**config.mk**
```make
export PLATFORM = asap7
export DESIGN_NAME = sim_host_monitor_flat
export DESIGN_NICKNAME = d
export VERILOG_FILES = /design/src/rtl/sim_host_pkg.sv /design/src/rtl/sim_host_monitor_if.sv /design/src/rtl/sim_host_fifo.sv /design/src/rtl/sim_host_monitor.sv /design/src/flat_wrapper.sv
export SDC_FILE = /design/constraint.sdc
export NUM_CORES = 1
export LEC_CHECK = 0
export ABC_CLOCK_PERIOD_IN_PS = 542
export BUFFER_PORTS_ARGS = -buffer_cell BUFx4_ASAP7_75t_R
export CORE_MARGIN = 1.2
export CORE_UTILIZATION = 50
export CORNER = WC
export DETAILED_ROUTE_END_ITERATION = 12
export PLACE_DENSITY = 0.81
export SETUP_SLACK_MARGIN = 10.0
export SYNTH_ARGS = -nofsm -noshare
export SYNTH_HDL_FRONTEND = slang
export SYNTH_SLANG_ARGS = --single-unit
```
**constraint.sdc**
```tcl
# times in ps, capacitances in fF
create_clock -name clk -period 542 [get_ports clk]
set_input_delay 108.4 -clock clk [delete_from_list [all_inputs] [get_ports clk]]
set_output_delay 108.4 -clock clk [all_outputs]
set_load 2 [all_outputs]
```
**src/rtl/sim_host_pkg.sv**
```systemverilog
// Shared types and defaults for the simulation host monitor.
package sim_host_pkg;

  typedef enum logic [1:0] {
    ST_RUN   = 2'd0,
    ST_DRAIN = 2'd1,
    ST_DONE  = 2'd2
  } state_e;

  localparam logic [31:0] DEF_PUTCHAR_ADDR = 32'h1000_0000;
  localparam logic [31:0] DEF_EXIT_ADDR    = 32'h1000_1000;
  localparam logic [31:0] DEF_TOHOST_ADDR  = 32'h0000_1000;
  localparam logic [7:0]  DEF_PASS_CODE    = 8'h03;

  // Channel index width; a single channel still carries one bit.
  function automatic int chan_w(input int n);
    if (n > 1) begin
      return $clog2(n);
    end else begin
      return 1;
    end
  endfunction

endpackage

```
**src/rtl/sim_host_monitor_if.sv**
```systemverilog
// Bus snoop, console stream and verdict signals of the host monitor.
interface sim_host_monitor_if #(
  parameter int CHAN_W = 1
);
  logic              mem_valid;
  logic              mem_write;
  logic [3:0]        mem_wmask;
  logic [31:0]       mem_addr;
  logic [31:0]       mem_wdata;
  logic              out_valid;
  logic              out_ready;
  logic [7:0]        out_char;
  logic [CHAN_W-1:0] out_chan;
  logic              done;
  logic              pass;
  logic              fail;
  logic              timeout;
  logic [31:0]       exit_code;
  logic [15:0]       dropped;
  logic [31:0]       cycles;

  modport master (
    output mem_valid, mem_write, mem_wmask, mem_addr, mem_wdata, out_ready,
    input  out_valid, out_char, out_chan, done, pass, fail, timeout,
           exit_code, dropped, cycles
  );

  modport slave (
    input  mem_valid, mem_write, mem_wmask, mem_addr, mem_wdata, out_ready,
    output out_valid, out_char, out_chan, done, pass, fail, timeout,
           exit_code, dropped, cycles
  );
endinterface

```
**src/rtl/sim_host_fifo.sv**
```systemverilog
// Synchronous FIFO with registered storage; pointers carry an extra MSB
// so full and empty are told apart without a counter.
module sim_host_fifo #(
  parameter int WIDTH = 8,
  parameter int DEPTH = 16
) (
  input  logic             clk,
  input  logic             rst,
  input  logic             i_push,
  input  logic             i_pop,
  input  logic [WIDTH-1:0] i_data,
  output logic             o_full,
  output logic             o_empty,
  output logic [WIDTH-1:0] o_data
);
  localparam int AW = $clog2(DEPTH);

  logic [WIDTH-1:0] r_mem [DEPTH];
  logic [AW:0]      r_wr_ptr;
  logic [AW:0]      r_rd_ptr;

  assign o_empty = (r_wr_ptr == r_rd_ptr);
  assign o_full  = (r_wr_ptr[AW] != r_rd_ptr[AW]) &&
                   (r_wr_ptr[AW-1:0] == r_rd_ptr[AW-1:0]);
  assign o_data  = r_mem[r_rd_ptr[AW-1:0]];

  // Storage is cleared on reset so the stream outputs read zero afterwards.
  always_ff @(posedge clk) begin
    if (rst) begin
      r_wr_ptr <= '0;
      r_rd_ptr <= '0;
      for (int i = 0; i < DEPTH; i++) begin
        r_mem[i] <= '0;
      end
    end else begin
      if (i_push) begin
        r_mem[r_wr_ptr[AW-1:0]] <= i_data;
        r_wr_ptr                <= r_wr_ptr + 1'b1;
      end
      if (i_pop) begin
        r_rd_ptr <= r_rd_ptr + 1'b1;
      end
    end
  end
endmodule

```
**src/rtl/sim_host_monitor.sv**
```systemverilog
// Memory-bus snooper: console FIFO, exit/tohost verdicts and run watchdog.
// Optional feature macro: SIM_HOST_TIMEOUT_EN (watchdog compare logic).
module sim_host_monitor
  import sim_host_pkg::*;
#(
  parameter logic [31:0] PUTCHAR_ADDR   = DEF_PUTCHAR_ADDR,
  parameter int          CHANNELS       = 1,
  parameter logic [31:0] EXIT_ADDR      = DEF_EXIT_ADDR,
  parameter logic [7:0]  PASS_CODE      = DEF_PASS_CODE,
  parameter logic [31:0] TOHOST_ADDR    = DEF_TOHOST_ADDR,
  parameter int          FIFO_DEPTH     = 16,
  parameter int          TIMEOUT_CYCLES = 200000
) (
  input logic               clk,
  input logic               rst,
  sim_host_monitor_if.slave bus
);
  localparam int CW = chan_w(CHANNELS);
  localparam int DW = CW + 8;

  state_e        r_state;
  state_e        w_state_nxt;
  logic          w_strobe, w_in_run, w_con_hit, w_exit_hit, w_tohost_hit;
  logic          w_term, w_wdog, w_push, w_pop, w_full, w_empty;
  logic [31:0]   w_off;
  logic [DW-1:0] w_fifo_dout;
  logic          r_done, r_pass, r_fail;
  logic [31:0]   r_exit_code;
  logic [15:0]   r_dropped;
  logic [31:0]   r_cycles;
  logic          w_unused;

  assign w_unused     = ^bus.mem_wmask[3:1];
  assign w_strobe     = bus.mem_valid & bus.mem_write & bus.mem_wmask[0];
  assign w_in_run     = (r_state == ST_RUN);
  assign w_off        = bus.mem_addr - PUTCHAR_ADDR;
  assign w_con_hit    = w_strobe & w_in_run & (w_off[1:0] == 2'b00) &
                        (w_off[31:2] < 30'(CHANNELS));
  assign w_exit_hit   = w_strobe & w_in_run & (bus.mem_addr == EXIT_ADDR);
  assign w_tohost_hit = w_strobe & w_in_run & (bus.mem_addr == TOHOST_ADDR) &
                        (bus.mem_wdata != 32'd0);
  assign w_term       = w_exit_hit | w_tohost_hit;
  assign w_pop        = ~w_empty & bus.out_ready;
  // A full FIFO still takes a character when the head leaves this cycle.
  assign w_push       = w_con_hit & (~w_full | w_pop);

  sim_host_fifo #(.WIDTH(DW), .DEPTH(FIFO_DEPTH)) u_fifo (
    .clk     (clk),
    .rst     (rst),
    .i_push  (w_push),
    .i_pop   (w_pop),
    .i_data  ({w_off[2 +: CW], bus.mem_wdata[7:0]}),
    .o_full  (w_full),
    .o_empty (w_empty),
    .o_data  (w_fifo_dout)
  );

`ifdef SIM_HOST_TIMEOUT_EN
  logic r_timeout;
  assign w_wdog = w_in_run & (TIMEOUT_CYCLES != 0) &
                  (r_cycles == 32'(TIMEOUT_CYCLES - 1));
  always_ff @(posedge clk) begin
    if (rst) begin
      r_timeout <= 1'b0;
    end else if (w_wdog & ~w_term) begin
      r_timeout <= 1'b1;
    end
  end
  assign bus.timeout = r_timeout;
`else
  assign w_wdog      = 1'b0;
  assign bus.timeout = 1'b0;
`endif

  always_comb begin
    w_state_nxt = r_state;
    case (r_state)
      ST_RUN: begin
        if (w_term | w_wdog) begin
          w_state_nxt = ST_DRAIN;
        end else begin
          w_state_nxt = ST_RUN;
        end
      end
      ST_DRAIN: begin
        if (w_empty) begin
          w_state_nxt = ST_DONE;
        end else begin
          w_state_nxt = ST_DRAIN;
        end
      end
      ST_DONE: w_state_nxt = ST_DONE;
      default: w_state_nxt = ST_RUN;
    endcase
  end

  always_ff @(posedge clk) begin
    if (rst) begin
      r_state <= ST_RUN;
      r_done  <= 1'b0;
    end else begin
      r_state <= w_state_nxt;
      r_done  <= (w_state_nxt == ST_DONE);
    end
  end

  // Exit register wins over tohost if both decode the same address.
  always_ff @(posedge clk) begin
    if (rst) begin
      r_pass      <= 1'b0;
      r_fail      <= 1'b0;
      r_exit_code <= 32'd0;
    end else if (w_exit_hit) begin
      r_exit_code <= bus.mem_wdata;
      r_pass      <= (bus.mem_wdata[7:0] == PASS_CODE);
      r_fail      <= (bus.mem_wdata[7:0] != PASS_CODE);
    end else if (w_tohost_hit) begin
      r_exit_code <= bus.mem_wdata;
      r_pass      <= (bus.mem_wdata == 32'd1);
      r_fail      <= (bus.mem_wdata != 32'd1);
    end else if (w_wdog) begin
      r_exit_code <= 32'd0;
    end
  end

  always_ff @(posedge clk) begin
    if (rst) begin
      r_cycles  <= 32'd0;
      r_dropped <= 16'd0;
    end else begin
      if (w_in_run) begin
        r_cycles <= r_cycles + 32'd1;
      end
      if (w_con_hit & ~w_push & (r_dropped != 16'hFFFF)) begin
        r_dropped <= r_dropped + 16'd1;
      end
    end
  end

  assign bus.out_valid = ~w_empty;
  assign bus.out_chan  = w_fifo_dout[DW-1:8];
  assign bus.out_char  = w_fifo_dout[7:0];
  assign bus.done      = r_done;
  assign bus.pass      = r_pass;
  assign bus.fail      = r_fail;
  assign bus.exit_code = r_exit_code;
  assign bus.dropped   = r_dropped;
  assign bus.cycles    = r_cycles;
endmodule

```
**src/flat_wrapper.sv**
```systemverilog
// flat-port wrapper written by rule: the top's interface ports become plain ports
module sim_host_monitor_flat import sim_host_pkg::*;
#(
  parameter logic [31:0] PUTCHAR_ADDR   = DEF_PUTCHAR_ADDR,
  parameter int          CHANNELS       = 1,
  parameter logic [31:0] EXIT_ADDR      = DEF_EXIT_ADDR,
  parameter logic [7:0]  PASS_CODE      = DEF_PASS_CODE,
  parameter logic [31:0] TOHOST_ADDR    = DEF_TOHOST_ADDR,
  parameter int          FIFO_DEPTH     = 16,
  parameter int          TIMEOUT_CYCLES = 200000
)
  (clk, rst, bus_mem_valid, bus_mem_write, bus_mem_wmask, bus_mem_addr, bus_mem_wdata, bus_out_ready, bus_out_valid, bus_out_char, bus_out_chan, bus_done, bus_pass, bus_fail, bus_timeout, bus_exit_code, bus_dropped, bus_cycles);
  sim_host_monitor_if #(.CHAN_W(1)) bus_i ();
  input logic clk;
  input logic rst;
  input wire logic [$bits(bus_i.mem_valid)-1:0] bus_mem_valid;
  input wire logic [$bits(bus_i.mem_write)-1:0] bus_mem_write;
  input wire logic [$bits(bus_i.mem_wmask)-1:0] bus_mem_wmask;
  input wire logic [$bits(bus_i.mem_addr)-1:0] bus_mem_addr;
  input wire logic [$bits(bus_i.mem_wdata)-1:0] bus_mem_wdata;
  input wire logic [$bits(bus_i.out_ready)-1:0] bus_out_ready;
  output wire logic [$bits(bus_i.out_valid)-1:0] bus_out_valid;
  output wire logic [$bits(bus_i.out_char)-1:0] bus_out_char;
  output wire logic [$bits(bus_i.out_chan)-1:0] bus_out_chan;
  output wire logic [$bits(bus_i.done)-1:0] bus_done;
  output wire logic [$bits(bus_i.pass)-1:0] bus_pass;
  output wire logic [$bits(bus_i.fail)-1:0] bus_fail;
  output wire logic [$bits(bus_i.timeout)-1:0] bus_timeout;
  output wire logic [$bits(bus_i.exit_code)-1:0] bus_exit_code;
  output wire logic [$bits(bus_i.dropped)-1:0] bus_dropped;
  output wire logic [$bits(bus_i.cycles)-1:0] bus_cycles;
  assign bus_i.mem_valid = bus_mem_valid;
  assign bus_i.mem_write = bus_mem_write;
  assign bus_i.mem_wmask = bus_mem_wmask;
  assign bus_i.mem_addr = bus_mem_addr;
  assign bus_i.mem_wdata = bus_mem_wdata;
  assign bus_i.out_ready = bus_out_ready;
  assign bus_out_valid = bus_i.out_valid;
  assign bus_out_char = bus_i.out_char;
  assign bus_out_chan = bus_i.out_chan;
  assign bus_done = bus_i.done;
  assign bus_pass = bus_i.pass;
  assign bus_fail = bus_i.fail;
  assign bus_timeout = bus_i.timeout;
  assign bus_exit_code = bus_i.exit_code;
  assign bus_dropped = bus_i.dropped;
  assign bus_cycles = bus_i.cycles;
  sim_host_monitor #(.PUTCHAR_ADDR(PUTCHAR_ADDR), .CHANNELS(CHANNELS), .EXIT_ADDR(EXIT_ADDR), .PASS_CODE(PASS_CODE), .TOHOST_ADDR(TOHOST_ADDR), .FIFO_DEPTH(FIFO_DEPTH), .TIMEOUT_CYCLES(TIMEOUT_CYCLES)) u_core (.clk(clk), .rst(rst), .bus(bus_i));
endmodule
```
======== Word-level counts from Yosys, hierarchy flattened ========
Memories as Yosys holds them, arrays and structs flattened. A register that Yosys moved wholly into a read port is not among the register bits.
Cells that the tools add are included.
cells by class
  muxes and demuxes ....................... 19
  reductions and logical operators ........ 6
  bitwise gates (word level) .............. 17
  add/sub/neg operators ................... 5
  equality and inequality tests ........... 13
  magnitude comparators ................... 1
operator list
  operator                number
  $mux 32                 2
  $add 32x1->32 const B   1
  $eq 32x1->1 const B     1
  $eq 32x13->1 const B    1
  $eq 32x29->1 const B    1
  $ne 32x1->1 const B     1
  $reduce_bool 32->1      1
  $sub 32x29->32 const B  1
  $lt 30x1->1 const B     1
  $add 16x1->16 const B   1
  $ne 16x16->1 const B    1
  $and 1x1->1             12
  $mux 4                  3
  $mux 1                  11
  $add 5x1->5 const B     2
  $mux 9                  1
  $reduce_or 9->1         1
  $eq 8x2->1 const B      1
  $ne 8x2->1 const B      1
  $pmux 2 s3              1
  $eq 5x5->1              1
  $eq 2x2->1 const B      2
  $eq 4x4->1              1
  $logic_not 2->1         2
  other kinds (7)         10
storage, ports and cells
  word-level logic and storage cells ...... 71
  input bits .............................. 73
  register bits after elaboration ......... 95
  memories ................................ 1
  output and inout bits ................... 94
  memory bits (writable) .................. 144
memory list
  name                 words  bits a word  rd ports  clocked after memory_dff  write ports  RTL line             RTL
  u_core.u_fifo.r_mem  16     9            1         1                         16           sim_host_fifo.sv:18  logic [WIDTH-1:0] r_mem [DEPTH];

======== Logic depth before layout (Yosys ltp) ========
Gate-level depths: netlist (run 1).
  word-level depth ........................ 11
  depth in mapped cells ................... 11
  mapped depth without buffers ............ 6

======== Hierarchy ========
From an unflattened synthesis (run 1), not the netlist that was laid out.
unflattened totals
  cells, all modules ...................... 1,365
  area, all modules ....................... 175.427 µm²
by module, submodules not included
  module            cells each  area an instance (µm²)  times used  sequential area each (µm²)
  sim_host_fifo     846         113.257                 1           46.073
  sim_host_monitor  519         62.169                  1           24.494

======== Worst setup path before layout (run 1) ========
Ideal clock, no wire load.
  kind .................................... in2reg
  start ................................... input port bus_mem_addr[30]
  end ..................................... memory u_core.u_fifo.r_mem[8][7] (netlist name)
  required time ........................... 513.7 ps
  data arrival time ....................... 551.0 ps
  stages .................................. 10
  setup time .............................. 28.3 ps
  path buffers ............................ 4
  setup slack ............................. -37.4 ps
  path through ............................ OR4x1 > OR5x1 > OR3x1 > BUFx6f > BUFx12f > OR4x1 > BUFx6f > BUFx4f > OAI21x1 > OA21x2
RTL lines
  item                RTL line             RTL
  start: declaration  flat_wrapper.sv:19   input wire logic [$bits(bus_i.mem_addr)-1:0] bus_mem_addr;
  end: declaration    sim_host_fifo.sv:18

==> flow_summary_export.csv, run 1 <==
group,metric,value,unit
placement,pre_cts_ws,-43.3,ps
floorplanning,io_pins,167,
synth,ys_top_cells_by_area,"DFFHQNx1, OA211x2, NAND2x1",
sta,rsz0062_at_grt,"yes",
finish,final_common_cell,"DFFHQNx1",
clock_tree,clk_pin_slew,24,ps
floorplanning,row_count,69,
synth,synth-xor-area-share,2.52,%
finish,final_cell_mix,"DFFHQNx1, INVx1, BUFx4",
global_routing,grt_max_degree,132,
finish,drive_gt1_share,42.1,%
sta,hold_viol,0,
job,drv_cap,0,
power,comb_power_share,4.0,%
synth,ys_warn_count,1,
finish,diodes,0,
routing,drt-vias-per-instance,7.54,
status,status,"finished, violations left",
finish,seq_area,70.6,sq um
sta,clock_skew,15.8,ps
floorplanning,fp.dieW,21.3,microns
finish,fillCellCount,1636,
worst_hold_path,min_path_type,"input pin to flip-flop",
setup_path,crit_path_end_kind,"output port",
setup_path,cp_max_fo,8,
power,internal_power,635,uW
power,power_frac_clock,44.0,%
clock_tree,cts_tree,"done",
routing,wl,3720,microns
power,netSwitchingFraction,20.5,%
placement,gp_congestion,0.553,
power,seq_power_share,52.0,%
power,power.static_leakage,3.43,uW
clock_tree,clockBufferDepth,3,
floorplanning,die_h,21.3,microns
synth,synth_compound_area_share,25.1,%
sta,worst_slack,-135,ps
clock_tree,root_buffer,"BUFx4",
synth,synth_comb_area_leader,"compound AO/OA/AOI/OAI gates",
power,switching_power,165,uW
synth,synthSimpleGateAreaFrac,20.2,%
synth,avgSynthCellArea,0.126,sq um
floorplanning,core,351,sq um
routing,ant_nets,0,
synth,syn_inst,1420,
global_routing,grt_pass1_wl,5860,microns
synth,synth_fa_ha_area_share,0,%
synth,synth-seq-area-share,39.5,%
finish,area_delta_synth_final,14.4,%
setup_path,crit_required,434,ps
placement,port_buffers,162,
clock_tree,postCtsHoldBufs,0,
routing,drtIter0Drc,284,
finish,fin_nets,1604,
sta,worstMarginPinSlew,279,ps
clock_tree,cts.sinks,242,
global_routing,grt_pass1_vias,11719,
finish,final_util,58.2,%
setup_path,startpoint_type,"flip-flop",
synth,synth_top_area_share,39.5,%
finish,multi_input_area,85.6,sq um
finish,fin_area,204,sq um
clock_tree,clkLatencyLatePin,150,ps
routing,vias,12742,
floorplanning,die-area,454,sq um
routing,route.detailed.drc,0,
floorplanning,initial_core_util,50.8,%
status,violations,"setup timing",
sta,clock.fmax,1.48,GHz
sta,fin_crit,677,ps
synth,syn_nets,1493,
global_routing,grt_overflow_total,0,
placement,hpwl,2500,microns
setup_path,cp_data_arrival_time,569,ps
sta,final_max_slew_viol_count,0,
synth,ys_ff_latch,242,
sta,period_share,125,%
clock_tree,htree_levels,1,
synth,synth_area_leader_cell,"DFFHQNx1",
synth,ys_types,35,
power,ir_worst_vdd,0.00236,V
routing,first_pass_iters,4,
sta,setup_viol,9,
setup_path,worst-setup-path-type,"flip-flop to output port",
clock_tree,cts_made_buffers,29,
power,powerDensity,3940,mW/mm^2
synth,synth_area,179,sq um
sta,slew_headroom,12.8,%
placement,place_area,192,sq um
routing,wl_per_cell,2.20,microns
global_routing,track_usage,9.59,%
cell families (layout without fill, tap and decap cells):
group                     after synthesis  after routing
AOI/OAI and AO/OA                     404            404
and+or+nand+nor                       392            392
buffers and inverters                 353            486
DFF                                   242            242
xor gates and xnor gates               28             28
other                                   1              1
worst paths after layout:
check	start	endpoint	slack [ps]	cells past startpoint
max	flip-flop	bus_out_char[3]	-135	8
min	bus_mem_wdata[20]	u_core.bus.exit_code[20]	21	2
max reg2reg	u_core.bus.cycles[8]	u_core.bus.cycles[26]	29	6
min reg2reg	u_core.u_fifo.r_mem[1][8]	u_core.u_fifo.r_mem[1][8]	89	2
critical path, stage by stage (launching register included):
cell	delay (ps)
DFFHQNx3	117
BUFx6f	49
BUFx12f	34
NAND2x1	13
OA211x2	57
OA21x2	42
AO21x1	39
AO21x1	38
BUFx6f	29
Yosys cell counts:
cell / number
XNOR2x2: 27
OAI21x1: 112
OR4x2: 3
AND4x2: 2
INVx1: 167
AOI221x1: 1
AND4x1: 1
AND2x2: 22
AND5x1: 2
OA21x2: 113
OR5x2: 1
BUFx2: 146
NAND2x1: 150
NOR3x1: 5
AOI211x1: 6
AO32x1: 1
OR3x2: 1
BUFx12f: 1
XOR2x2: 1
AOI21x1: 4
OR5x1: 11
OR2x2: 26
TIELOx1: 1
OR4x1: 50
BUFx6f: 13
OR3x1: 57
OA211x2: 131
AO21x1: 36
DFFHQNx1: 242
BUFx4f: 7
AND3x1: 48
BUFx4: 1
BUFx3: 17
INVx3: 1
NOR2x1: 13
final cells by class:
class                   count  share of cell area (%)
tie cells                   1                  0.0214
repair inverters            1                  0.0214
well taps                 138                    1.97
multi-input cells         824                    41.9
inverters                 168                    3.66
clock buffers              52                    3.78
repair buffers            264                    14.0
clock inverters             1                  0.0357
flip-flops and latches    242                    34.6
power groups by stage:
stage	registers (uW)	clock network, uW	logic [uW]
after global placement	433	0	31.0
after detailed placement	433	0	31.2
final	418	354	32.1
after CTS	418	355	31.3
after global routing	418	370	33.4
after floorplan	432	0	17.2
routing by layer:
layer	track usage [%]	vias to the layer above	routed length [microns]
M1	-	4957	-
M2	23.1	6858	1390
M3	18.2	832	1700
M4	4.27	95	552
M5	1.47	0	73
M6	0	0	0
M7	0	-	0
timing repair:
item	CTS	global route
gates cloned	4	6
hold endpoints to repair	0	0
resized for setup	27	25
endpoints found under the setup margin	10	11
setup buffers	10	3
pin swaps	3	22
metrics by stage:
step           hold WS, ps  cells  setup TNS (ps)  total power [uW]
3_5_place_dp          87.6   1614           -5307               464
2_1_floorplan         85.5   1420            -314               450
3_3_place_gp          87.3   1614           -4875               464
6_report              20.5   1691           -1183               804
5_1_grt               9.21   1691           -1341               822
4_1_cts               17.1   1681           -1178               804
sequential cells by signal (all words and copies together), names as in the netlist, named ones only:
name and count:
u_core.bus.exit_code 32, u_core.r_state 1, u_core.bus.done 1, u_core.bus.fail 1, u_core.u_fifo.r_rd_ptr 5, u_core.u_fifo.r_wr_ptr 5
u_core.bus.dropped 16, u_core.u_fifo.r_mem 144, u_core.bus.cycles 32, u_core.bus.pass 1
Power figures use the tool's default switching activity.
==> inputs of run 2 (changes only) <==
==> constraint.sdc (replaced) <==
# times in ps, capacitances in fF
create_clock -name clk -period 542 [get_ports clk]
set_input_delay 27.1 -clock clk [delete_from_list [all_inputs] [get_ports clk]]
set_output_delay 27.1 -clock clk [all_outputs]
set_load 2 [all_outputs]
==> flow_summary_export.csv, run 2 (synthesis results as in run 1) <==
group,metric,value,unit
finish,drive_gt1_share,44.8,%
placement,hpwl,2450,microns
sta,final.setup.tns,-449,ps
finish,final_util,59.8,%
floorplanning,die-area,454,sq um
sta,slew_headroom,24.5,%
power,powerDensity,3760,mW/mm^2
sta,clock.fmax,1.68,GHz
clock_tree,cts_made_buffers,29,
floorplanning,io_pins,167,
finish,area_delta_synth_final,17.7,%
setup_path,startpoint_type,"flip-flop",
clock_tree,htree_levels,1,
finish,final_common_cell,"DFFHQNx1",
power,ir_worst_vdd,0.00149,V
sta,setup_viol,9,
finish,diodes,0,
floorplanning,row_count,69,
routing,first_pass_iters,4,
sta,fin_crit,595,ps
routing,ant_nets,0,
global_routing,grt_overflow_total,0,
worst_hold_path,whs_path_depth,6,
placement,dp_cells,1592,
clock_tree,clockBufferDepth,3,
finish,top_register,"u_core.u_fifo.r_mem",
placement,port_buffers,162,
status,status,"finished, violations left",
routing,wl_per_cell,2.30,microns
sta,rsz0062_at_grt,"yes",
global_routing,grt_pass1_vias,12078,
setup_path,r2r-end,"u_core.bus.exit_code[25]",
finish,largest_reg_flops,144,
clock_tree,root_buffer,"BUFx4",
floorplanning,initial_core_util,50.8,%
routing,wl,4070,microns
global_routing,grt_pass1_wl,6120,microns
setup_path,cp_max_fo,7,
finish,fin_nets,1680,
floorplanning,fp.dieW,21.3,microns
clock_tree,clk_pin_slew,22,ps
clock_tree,cts_tree,"done",
worst_hold_path,worstHoldStart,"bus_out_ready",
sta,clock_skew,17.3,ps
routing,drt-vias-per-instance,7.52,
clock_tree,clkLatencyLatePin,154,ps
worst_hold_path,min_path_type,"input pin to flip-flop",
setup_path,worst-setup-path-type,"flip-flop to output port",
sta,hold_viol,0,
placement,gp_congestion,0.554,
setup_path,regToRegSetupSlack,15,ps
finish,final_cell_mix,"DFFHQNx1, INVx1, BUFx4",
routing,drtIter0Drc,343,
clock_tree,cts.sinks,242,
placement,pre_cts_ws,8.33,ps
sta,hold_slack,8.49,ps
sta,worstMarginPinSlew,242,ps
sta,final_max_slew_viol_count,0,
setup_path,reg2reg_depth,8,
finish,fillCellCount,1541,
power,power.static_leakage,3.54,uW
routing,vias,13299,
worst_hold_path,min_to,"u_core.u_fifo.r_rd_ptr[0]",
setup_path,crit_required,515,ps
setup_path,r2r-start,"u_core.r_state[0]",
finish,final_cells,1768,
status,violations,"setup timing",
routing,route.detailed.drc,0,
floorplanning,die_h,21.3,microns
global_routing,track_usage,10.1,%
setup_path,cp_data_arrival_time,568,ps
sta,worst_slack,-53.4,ps
floorplanning,core,351,sq um
job,drv_cap,0,
sta,period_share,110,%
global_routing,grt_max_degree,118,
setup_path,crit_path_end_kind,"output port",
## run 2: changes by cell type in the layout (fill, tap and decap cells not counted), moves of 2 or more
cell     change
BUFx12f      +8
BUFx16f      +2
BUFx2       +83
BUFx24       -2
BUFx4f       -3
BUFx6f      -11
## run 2: critical path, stage by stage, from the launching register on
cell and delay, ps:
DFFHQNx3 116, BUFx12f 42, BUFx12f 31, NAND2x1 12
OA211x2 57, OR3x1 52, AND3x1 31, AO21x1 39
BUFx4f 32
## run 2: final cells by class
cell class | instances | area, sq um | share of cell area (%)
Inverter | 168 | 7.46 | 3.55
Clock buffer | 53 | 7.13 | 3.39
Tie cell | 1 | 0.0437 | 0.0208
Clock inverter | 1 | 0.0729 | 0.0347
Multi-Input combinational cell | 824 | 85.4 | 40.7
Tap cell | 138 | 4.02 | 1.92
Timing Repair Buffer | 341 | 35.3 | 16.8
Sequential cell | 242 | 70.6 | 33.6
## run 2: timing repair
item,in CTS,in global routing
cloned,3,12
pin swaps,1,11
endpoints found under the setup margin,9,57
hold buffers,99,0
resized for setup,34,44
setup buffers,4,2
hold endpoints to repair,162,0
## run 2: worst max path at each step
stage,startpoint,to,slack (ps),cells after the start
floorplan,u_core.u_fifo.r_wr_ptr[3],u_core.u_fifo.r_mem[13][7],11,11
global placement,bus_mem_addr[8],u_core.u_fifo.r_mem[7][3],13,9
detailed placement,bus_mem_addr[8],u_core.u_fifo.r_mem[7][4],8,9
CTS,flip-flop,bus_out_char[5],-47,7
global route,flip-flop,bus_out_char[3],-69,8
finish,flip-flop,bus_out_char[5],-53,8
## run 2: per-layer routing
| layer | GRT usage (%) | routed length (microns) | vias to the layer above |
|---|---|---|---|
| M1 | - | - | 5110 |
| M2 | 23.4 | 1440 | 7175 |
| M3 | 19.7 | 1930 | 928 |
| M4 | 4.64 | 622 | 86 |
| M5 | 1.70 | 77 | 0 |
| M6 | 0 | 0 | 0 |
| M7 | 0 | 0 | - |
## run 2: metrics by stage
step,instance area (sq um),total power [uW]
finish,210,790
global route,210,806
CTS,206,788
detailed placement,190,463
global placement,190,463
floorplan,179,450
## run 2: power by group
part	internal [uW]	total, uW	switching (uW)
Sequential	417	418	0.431
Clock	184	332	148
Combinational	18.1	39.9	19.0
